==> src/rtl/mux_rr_arbiter.sv <==
// Round-robin arbiter in front of a shared 4:1 mux. It drives the mux select,
// waits SETTLE_CYC cycles for the mux path to settle, and then grants the
// selected requester. Each ownership lasts at most MAX_HOLD cycles.
module mux_rr_arbiter #(
  parameter int SETTLE_CYC = 1,
  parameter int MAX_HOLD   = 8,
  parameter int CNT_W      = 8
) (
  input  logic       clk,
  input  logic       rst,
  input  logic [3:0] req,
  output logic [1:0] sel,
  output logic [3:0] gnt,
  output logic       busy,
  output logic       expired
);

  localparam logic [1:0] ST_IDLE   = 2'd0;
  localparam logic [1:0] ST_SETTLE = 2'd1;
  localparam logic [1:0] ST_GRANT  = 2'd2;

  logic [1:0]       state;
  logic [1:0]       ptr;
  logic [1:0]       win;
  logic [1:0]       idx;
  logic             found;
  logic [2:0]       settle_cnt;
  logic [CNT_W-1:0] hold;

  // Pick the first requester at or after ptr, wrapping modulo 4.
  always_comb begin
    win   = ptr;
    found = 1'b0;
    idx   = '0;
    for (int unsigned k = 0; k < 4; k++) begin
      idx = ptr + 2'(k);
      if (!found && req[idx]) begin
        win   = idx;
        found = 1'b1;
      end
    end
  end

  // Arbitration state machine. All outputs are registered here.
  always_ff @(posedge clk) begin
    if (rst) begin
      state      <= ST_IDLE;
      sel        <= '0;
      gnt        <= '0;
      busy       <= 1'b0;
      expired    <= 1'b0;
      ptr        <= '0;
      settle_cnt <= '0;
      hold       <= '0;
    end else begin
      expired <= 1'b0;
      case (state)
        ST_IDLE: begin
          if (|req) begin
            sel        <= win;
            busy       <= 1'b1;
            settle_cnt <= '0;
            if (SETTLE_CYC == 0) begin
              state <= ST_GRANT;
              gnt   <= 4'b0001 << win;
              hold  <= CNT_W'(1);
            end else begin
              state <= ST_SETTLE;
              hold  <= '0;
            end
          end
        end
        ST_SETTLE: begin
          // The owner's request is not checked here; it is checked in GRANT.
          if (settle_cnt == 3'(SETTLE_CYC - 1)) begin
            state <= ST_GRANT;
            gnt   <= 4'b0001 << sel;
            hold  <= CNT_W'(1);
          end else begin
            settle_cnt <= settle_cnt + 3'd1;
          end
        end
        ST_GRANT: begin
          // hold counts the grant cycles so far, including the current one.
          if (!req[sel] || hold == CNT_W'(MAX_HOLD)) begin
            state   <= ST_IDLE;
            gnt     <= '0;
            busy    <= 1'b0;
            ptr     <= sel + 2'd1;
            expired <= req[sel];
            hold    <= '0;
          end else if (hold != '1) begin
            hold <= hold + CNT_W'(1);
          end
        end
        default: begin
          state <= ST_IDLE;
          gnt   <= '0;
          busy  <= 1'b0;
        end
      endcase
    end
  end

endmodule

==> config.mk <==
export PLATFORM = ihp-sg13g2
export DESIGN_NAME = mux_rr_arbiter
export DESIGN_NICKNAME = d
export VERILOG_FILES = /design/src/rtl/mux_rr_arbiter.sv
export SDC_FILE = /design/constraint.sdc
export NUM_CORES = 1
export LEC_CHECK = 0
export ABC_AREA = 1
export BUFFER_PORTS_ARGS = -buffer_cell sg13g2_buf_2
export CORE_AREA = 25 25 99 102
export DETAILED_ROUTE_END_ITERATION = 8
export DIE_AREA = 0 0 124 127
export PLACE_DENSITY = 0.71
export SYNTH_ARGS = -nofsm -noshare
export SYNTH_HDL_FRONTEND = slang
export SYNTH_SLANG_ARGS = --single-unit
==> constraint.sdc <==
create_clock -name clk -period 1 [get_ports clk]
set_input_delay 0.2 -clock clk [delete_from_list [all_inputs] [get_ports clk]]
set_output_delay 0.2 -clock clk [all_outputs]
set_load 0.03 [all_outputs]
==> impl_metrics.py, run 1 <==
metrics = {
    "clock_network": {
        "cts_sinks": 23,
        "cts_inserted_buffers": 5,
        "cts_buffer_depth": 2,
        "clkTransAtPathRegs_ns": 0.05,
        "ctsHoldBuffers": 0,
        "cts_tree": "built",
        "clock_latency_ns": 0.19,
        "htreeDepth": 2,
        "ctsRootBufferMaster": "buf_4",
    },
    "synth": {
        "ys_types": 23,
        "netlist_area_mm2": 0.002600,
        "synth_cells": 204,
        "ys_ff_latch": 23,
        "yosysWarnings": 1,
        "seq_area_frac_synth": 0.4334,
        "avgSynthCellArea_um2": 12.75,
    },
    "pwr": {
        "p_sw_frac": 0.2325,
        "p_leak_nw": 116.5,
        "peakVddDrop_uv": 4164,
        "internal_power_w": 0.001730,
        "switchingPower_w": 0.0005240,
        "p_seq_frac": 0.597,
        "total_power_w": 0.002254,
        "p_comb_frac": 0.216,
        "pwr_density_cell_mw_per_mm2": 601.9,
        "power.share.clock": 0.186,
    },
    "setup_path": {
        "endpoint_kind": "flip-flop",
        "r2r_slack_ns": -0.13,
        "cpMostUsedCell": "nand3_1",
        "cp-start-kind": "flip-flop",
        "path_buf_inv": 3,
        "slowest_stage": "dfrbpq_2",
        "arrival_ns": 1.21,
        "path_max_fanout": 7,
        "cp.required_ns": 1.08,
        "critPathKind": "flip-flop to flip-flop",
        "cp_slowest_stage_delay_ns": 0.22,
        "r2r_start": "sel[0]",
        "cp_top_family": "simple AND/OR/NAND/NOR gates",
        "reg2reg_depth": 9,
        "reg2reg_to": "hold[2]",
        "cp_cell_sequence": "inv_2 > nand3_1 > nand4_1 > nand3_1 > buf_1 > buf_2 > o21ai_1 > nand2_1 > nor2_2",
    },
    "global_route": {
        "first_global_vias": 1602,
        "antenna_found_initial": 0,
        "grt_max_degree": 8,
        "grt_pass1_wl_mm": 8.798,
        "gr-total-overflow": 0,
        "grt.total_usage": 0.04828,
    },
    "floorplan": {
        "rows": 19,
        "die_w_um": 124,
        "start_util": 0.4929,
        "die-area_mm2": 0.01575,
        "core_area_mm2": 0.005274,
        "pin_count": 14,
        "die_y_um": 127,
        "taps": 0,
    },
    "hold_path": {
        "hold_depth": 2,
        "min_to": "busy",
        "min-delay-start": "rst",
        "min_path_type": "primary input to flip-flop",
    },
    "sta": {
        "period_needed_ns": 1.134,
        "slew_violations": 0,
        "timing.final.crit_share": 1.134,
        "relSlewSlack": 0.9386,
        "worst_pin_slew_ns": 0.1539,
        "drv_fanout": 0,
        "fmax_mhz": 881.9,
        "setup_viol": 17,
        "clock-skew-final_ns": 0.008385,
        "setup_ws_ns": -0.1339,
        "rsz0062_at_grt": "yes",
        "hold_viol": 0,
    },
    "final_layout": {
        "diodes": 0,
        "nFillCells": 265,
        "fin_util": 0.7100,
        "final_common_cell": "buf_1",
        "stdcell_area_mm2": 0.003745,
        "layout_common_cells": "buf_1 (76), nand2_1 (39), tiehi (23)",
        "drive_above_1_share": 0.2294,
        "layout.nets": 332,
        "area_growth_syn_to_layout_pct": 44.03,
    },
    "detailed_routing": {
        "post_drt_wl_per_cell_um": 16.07,
        "metal3_length_mm": 2.000,
        "route.antenna.remaining_nets": 0,
        "via_per_inst": 4.823,
        "metal4_wirelength_um": 131,
        "highest_layer": "Metal4",
        "metal2Wirelength_mm": 3.124,
        "vias": 1577,
        "routed_wirelength_mm": 5.256,
        "drc": 0,
        "firstDrtPassIters": 4,
        "drt_iter0_markers": 80,
    },
    "place": {
        "gp_congestion": 0.5028,
        "portBuffers": 13,
        "place_area_mm2": 0.003322,
        "hpwl_mm": 3.964,
    },
    "status": {
        "run_status": "complete, but fails checks",
        "violations": "setup timing",
    },
    "run": {
        "drv_cap": 0,
    },
}
[metrics by stage]
stage / setup TNS (ns) / hold WS (ns) / setup WS, ns / std cells
after floorplan: -0.3514 / 0.2615 / -0.05158 / 226
after global placement: -1.979 / 0.2904 / -0.1801 / 294
after detailed placement: -2.286 / 0.2972 / -0.2001 / 294
after CTS: -1.281 / 0.1653 / -0.1098 / 323
after global routing: -3.087 / 0.1635 / -0.2088 / 327
final: -1.474 / 0.1720 / -0.1339 / 327
[cell families (layout without fill, tap and decap cells)]
group	Yosys count	count (layout)	share of synthesized area
compound gates	33	33	0.1158
simple gates	115	115	0.3608
buf+inv	28	129	0.06490
xor+xnor	4	4	0.02233
flops	23	23	0.4334
other cells	1	23	0.002791
[Yosys cell counts]
library cell	instances	area, um2
nor2b_1	7	63.50
a21oi_1	21	190.5
buf_1	1	7.258
nor3_1	3	27.22
a22oi_1	1	10.85
nor2_2	2	21.77
xor2_1	1	14.52
nand4_1	1	10.89
dfrbpq_1	23	1127
nor2_1	24	174.2
nand3b_1	2	25.40
o21ai_1	11	99.79
nand2_1	52	377.4
inv_2	1	7.258
inv_1	24	130.6
nor2b_2	2	25.40
xnor2_1	3	43.55
buf_2	1	9.072
nand2_2	7	76.20
nand2b_1	1	9.072
nand3_1	14	127.0
buf_4	1	14.52
tiehi	1	7.258
[final cells by class]
class	count	area, um2	area share
Multi-Input combinational cell	152	1408	0.3760
Sequential cell	23	1138	0.3038
Timing Repair Buffer	96	794.7	0.2122
Tie cell	23	166.9	0.04457
Inverter	25	145.2	0.03876
Clock buffer	7	87.09	0.02326
Clock inverter	1	5.443	0.001453
[layer usage]
| layer | up-vias | GRT usage |
|---|---|---|
| Metal1 | 886 | - |
| Metal2 | 651 | 0.1353 |
| Metal3 | 40 | 0.06690 |
| Metal4 | 0 | 0 |
| Metal5 | - | 0 |
[power groups by stage]
stage          sequential [W]  clock [W]  combinational (W)
2_1_floorplan         0.00139          0           0.000228
3_3_place_gp          0.00136          0           0.000414
3_5_place_dp          0.00136          0           0.000422
4_1_cts               0.00134   0.000430           0.000455
5_1_grt               0.00135   0.000465           0.000547
6_report              0.00135   0.000420           0.000488
[worst max path at each step]
stage / startpoint / to / slack (ns) / cells past startpoint
2_1_floorplan: hold[0] / hold[2] / -0.05 / 12
4_1_cts: hold[0] / hold[0] / -0.11 / 12
6_report: sel[0] / hold[2] / -0.13 / 9
3_5_place_dp: req[2] / hold[4] / -0.20 / 9
3_3_place_gp: req[2] / hold[4] / -0.18 / 9
5_1_grt: hold[1] / hold[0] / -0.21 / 12
[state kept, by name, indices dropped and copies added (netlist names)]
register    count
busy            1
settle_cnt      3
state           2
expired         1
hold            8
sel             2
ptr             2
gnt             4
[what timing repair did]
item,CTS,global route
setup buffers,21,8
pin swaps,7,13
setup endpoints to repair,18,20
gates resized for setup,16,21
(Power assumes the default switching activity.)
==> run 2, diff against run 1 <==
Settings changed: BUFFER_PORTS_ARGS -buffer_cell sg13g2_buf_2 to unset, DONT_BUFFER_PORTS set to 1, PLACE_DENSITY 0.71 to 0.67.
==> impl_metrics.py, run 2 (synthesis gave the netlist of run 1 again) <==
metrics = {
    "detailed_routing": {
        "via_per_inst": 5.170,
        "firstDrtPassIters": 4,
        "route.antenna.remaining_nets": 0,
        "routed_wirelength_mm": 5.468,
        "vias": 1577,
        "drc": 0,
        "post_drt_wl_per_cell_um": 17.93,
        "drt_iter0_markers": 133,
    },
    "floorplan": {
        "rows": 19,
        "pin_count": 14,
        "die-area_mm2": 0.01575,
        "die_y_um": 127,
        "taps": 0,
        "core_area_mm2": 0.005274,
        "die_w_um": 124,
        "start_util": 0.4929,
    },
    "status": {
        "run_status": "complete, but fails checks",
        "violations": "setup timing",
    },
    "setup_path": {
        "cp-start-kind": "flip-flop",
        "cp-startpoint": "hold[3]",
        "cp.required_ns": 1.07,
        "arrival_ns": 1.22,
        "path_buf_inv": 2,
        "critPathKind": "flip-flop to flip-flop",
        "path_max_fanout": 7,
        "cp_cell_sequence": "buf_1 > nand2_2 > nor2b_2 > nand2_2 > nor2_2 > nand2_2 > nand2_2 > nand2_2 > buf_2 > nand2_1 > nor2b_1",
        "slowest_stage": "dfrbpq_1",
        "cpMostUsedCell": "nand2_2",
        "r2r_start": "hold[3]",
        "endpoint_kind": "flip-flop",
        "cp_slowest_stage_delay_ns": 0.21,
        "cp_top_family": "simple AND/OR/NAND/NOR gates",
    },
    "sta": {
        "setup_ws_ns": -0.1554,
        "rsz0062_at_grt": "yes",
        "setup_viol": 15,
        "relSlewSlack": 0.9284,
        "worst_pin_slew_ns": 0.1796,
        "clock-skew-final_ns": 0.009081,
        "slew_violations": 0,
        "hold_viol": 0,
        "drv_fanout": 0,
        "period_needed_ns": 1.155,
        "timing.final.crit_share": 1.155,
        "timing.hold.ws_ns": 0.04917,
        "fmax_mhz": 865.5,
    },
    "place": {
        "portBuffers": 0,
        "gp_congestion": 0.4923,
        "hpwl_mm": 4.163,
        "place_inst": 282,
        "place_area_mm2": 0.003177,
    },
    "clock_network": {
        "cts_buffer_depth": 2,
        "clock_latency_ns": 0.19,
        "ctsRootBufferMaster": "buf_4",
        "clkTransAtPathRegs_ns": 0.05,
        "cts_sinks": 23,
        "htreeDepth": 2,
        "cts_tree": "built",
        "ctsHoldBuffers": 0,
        "cts_inserted_buffers": 5,
    },
    "final_layout": {
        "fin_util": 0.6825,
        "largest_reg_flops": 8,
        "layout_common_cells": "buf_1 (68), nand2_1 (33), nand2_2 (26)",
        "layout.nets": 310,
        "finalNonFillerCells": 305,
        "area_growth_syn_to_layout_pct": 38.45,
        "drive_above_1_share": 0.2492,
        "stdcell_area_mm2": 0.003600,
        "diodes": 0,
        "final_common_cell": "buf_1",
        "largest-register": "hold",
        "top_regs": "hold x8, gnt x4, settle_cnt x3",
    },
    "hold_path": {
        "min-delay-start": "rst",
        "min_path_type": "primary input to flip-flop",
    },
    "global_route": {
        "antenna_found_initial": 0,
        "first_global_vias": 1514,
        "grt.total_usage": 0.04738,
        "grt_max_degree": 12,
        "grt_pass1_wl_mm": 8.719,
        "gr-total-overflow": 0,
    },
    "pwr": {
        "pwr_density_cell_mw_per_mm2": 621.5,
        "p_leak_nw": 120.7,
        "peakVddDrop_uv": 7083,
    },
    "run": {
        "drv_cap": 0,
    },
}
==> run 2: metrics by stage <==
| step | TNS (ns) | total power, W | worst slack (ns) |
|---|---|---|---|
| after global routing | -3.165 | 0.002335 | -0.2508 |
| after floorplan | -0.3514 | 0.001613 | -0.05158 |
| after CTS | -0.9947 | 0.002197 | -0.1394 |
| final | -1.544 | 0.002237 | -0.1554 |
| after detailed placement | -1.417 | 0.001744 | -0.1466 |
| after global placement | -0.4231 | 0.001731 | -0.07648 |
==> run 2: layer usage <==
layer	global-route usage	routed length (um)	vias up	part of all wire
Metal1	-	-	847	-
Metal4	0.002682	351	0	0.064
Metal3	0.06267	1881	54	0.34
Metal2	0.1341	3234	676	0.59
Metal5	0	0	-	0
==> run 2: final timing paths <==
path	end	slack [ns]	depth (start not counted)
worst max-delay path	hold[0]	-0.16	11
worst max register to register	hold[0]	-0.16	11
worst min-delay path	state[1]	0.05	1
worst min register to register	sel[1]	0.35	2
==> run 2: final cells by class <==
cell class                      instances  area [um2]
Clock inverter                          1       5.443
Clock buffer                            7       87.09
Inverter                               25       147.0
Fill cell                             281        1675
Sequential cell                        23        1139
Multi-Input combinational cell        152        1468
Tie cell                               23       166.9
Timing Repair Buffer                   74       586.1
==> run 2: where the power goes <==
group | internal [W] | total, W | switching, W
combinational | 0.000181 | 0.000444 | 0.000263
sequential | 0.00131 | 0.00137 | 0.0000520
clock | 0.000210 | 0.000429 | 0.000218
total | 0.00170 | 0.00224 | 0.000533
==> run 2: what timing repair did <==
action | in CTS | in global routing
endpoints found under the hold margin | 0 | 0
setup buffers | 14 | 4
pin swaps | 10 | 14
endpoints found under the setup margin | 18 | 21
gates resized for setup | 23 | 31
==> run 3, diff against run 2 <==
Settings changed: RECOVER_POWER set to 100.
==> impl_metrics.py, run 3 (synthesis gave the netlist of run 1 again) <==
metrics = {
    "sta": {
        "timing.hold.ws_ns": 0.04917,
        "rsz0062_at_grt": "yes",
        "slew_violations": 0,
        "fin_tns_setup_ns": -1.548,
        "fmax_mhz": 865.5,
        "worst_pin_slew_ns": 0.1796,
        "clock-skew-final_ns": 0.009081,
        "period_needed_ns": 1.155,
        "hold_viol": 0,
        "setup_viol": 15,
        "timing.final.crit_share": 1.155,
        "setup_ws_ns": -0.1555,
        "drv_fanout": 0,
        "relSlewSlack": 0.9284,
    },
    "status": {
        "run_status": "complete, but fails checks",
        "violations": "setup timing",
    },
    "detailed_routing": {
        "post_drt_wl_per_cell_um": 17.93,
        "route.antenna.remaining_nets": 0,
        "metal3_length_mm": 1.879,
        "drc": 0,
        "routed_wirelength_mm": 5.469,
        "via_per_inst": 5.177,
        "metal4_wirelength_um": 352,
        "vias": 1579,
        "drt_iter0_markers": 135,
        "metal2Wirelength_mm": 3.237,
        "firstDrtPassIters": 4,
    },
    "final_layout": {
        "largest-register": "hold",
        "fin_util": 0.6818,
        "area_growth_syn_to_layout_pct": 38.31,
        "multiInputGateArea_mm2": 0.001464,
        "register_area_mm2": 0.001139,
        "layout_common_cells": "buf_1 (68), nand2_1 (33), nand2_2 (26)",
        "stdcell_area_mm2": 0.003596,
        "top_regs": "hold x8, gnt x4, settle_cnt x3",
        "nFillCells": 282,
        "final_common_cell": "buf_1",
        "layout.nets": 310,
        "drive_above_1_share": 0.2459,
        "diodes": 0,
        "largest_reg_flops": 8,
    },
    "floorplan": {
        "die-area_mm2": 0.01575,
        "core_area_mm2": 0.005274,
        "start_util": 0.4929,
        "taps": 0,
        "die_w_um": 124,
        "pin_count": 14,
        "die_y_um": 127,
        "rows": 19,
    },
    "global_route": {
        "grt_max_degree": 12,
        "first_global_vias": 1514,
        "gr-total-overflow": 0,
        "antenna_found_initial": 0,
        "grt.total_usage": 0.04738,
        "grt_pass1_wl_mm": 8.719,
    },
    "place": {
        "place_area_mm2": 0.003177,
        "hpwl_mm": 4.163,
        "gp_congestion": 0.4923,
        "portBuffers": 0,
        "dp_slack_ns": -0.1466,
    },
    "clock_network": {
        "cts_sinks": 23,
        "htreeDepth": 2,
        "cts_tree": "built",
        "cts_inserted_buffers": 5,
        "clkTransAtPathRegs_ns": 0.05,
        "cts_buffer_depth": 2,
        "ctsRootBufferMaster": "buf_4",
        "clock_latency_ns": 0.19,
    },
    "pwr": {
        "peakVddDrop_uv": 7080,
        "p_sw_frac": 0.2379,
        "p_seq_frac": 0.610,
        "p_leak_nw": 120.6,
        "switchingPower_w": 0.0005322,
        "pwr_density_cell_mw_per_mm2": 622.0,
        "p_comb_frac": 0.198,
        "power.share.clock": 0.192,
        "internal_power_w": 0.001704,
    },
    "setup_path": {
        "arrival_ns": 1.22,
        "path_max_fanout": 7,
        "cp.required_ns": 1.07,
        "critPathKind": "flip-flop to flip-flop",
        "cp-start-kind": "flip-flop",
        "endpoint_kind": "flip-flop",
    },
    "run": {
        "drv_cap": 0,
    },
    "hold_path": {
        "min_path_type": "primary input to flip-flop",
    },
}
run 3: cell count changes in the layout (fill, tap and decap cells not counted):
cell    change
nor2_2      -1
nor2_1      +1
run 3: routing by layer:
layer / vias to the layer above / share of wire / track usage
Metal1: 847 / - / -
Metal2: 676 / 0.59 / 0.1341
Metal3: 56 / 0.34 / 0.06267
Metal4: 0 / 0.064 / 0.002682
Metal5: - / 0 / 0
run 3: final timing paths:
check	from	end	slack (ns)	depth (start not counted)
max reg2reg	hold[3]	hold[0]	-0.16	11
max	hold[3]	hold[0]	-0.16	11
min reg2reg	ptr[1]	sel[1]	0.35	2
min	rst	state[1]	0.05	1
run 3: what timing repair did:
item	in CTS	in global routing
pin swaps	10	14
hold buffers	0	0
gates resized for setup	23	31
setup buffers	14	4
setup endpoints to repair	18	21
endpoints found under the hold margin	0	0
run 3: area by class of cell:
cell class                      instances  share of cell area
Clock buffer                            7             0.02422
Multi-Input combinational cell        152              0.4072
Tie cell                               23             0.04642
Clock inverter                          1            0.001514
Sequential cell                        23              0.3169
Timing Repair Buffer                   74              0.1630
Inverter                               25             0.04087
run 3: critical path, cell delays in order (launching register included):
cell	delay [ns]
dfrbpq_1	0.21
buf_1	0.11
nand2_2	0.07
nor2b_2	0.07
nand2_2	0.06
nor2_2	0.07
nand2_2	0.06
nand2_2	0.04
nand2_2	0.10
buf_2	0.11
nand2_1	0.04
nor2b_1	0.10
run 3: power by group through the flow:
stage | clock (W) | sequential, W | combinational [W]
finish | 0.000429 | 0.00137 | 0.000443
global route | 0.000472 | 0.00137 | 0.000494
CTS | 0.000441 | 0.00136 | 0.000395
detailed placement | 0 | 0.00138 | 0.000366
global placement | 0 | 0.00137 | 0.000356
floorplan | 0 | 0.00139 | 0.000228
run 3: stage by stage:
stage,cells,total power (W)
2_1_floorplan,226,0.001613
3_3_place_gp,282,0.001731
3_5_place_dp,282,0.001744
4_1_cts,301,0.002197
5_1_grt,305,0.002335
6_report,305,0.002237
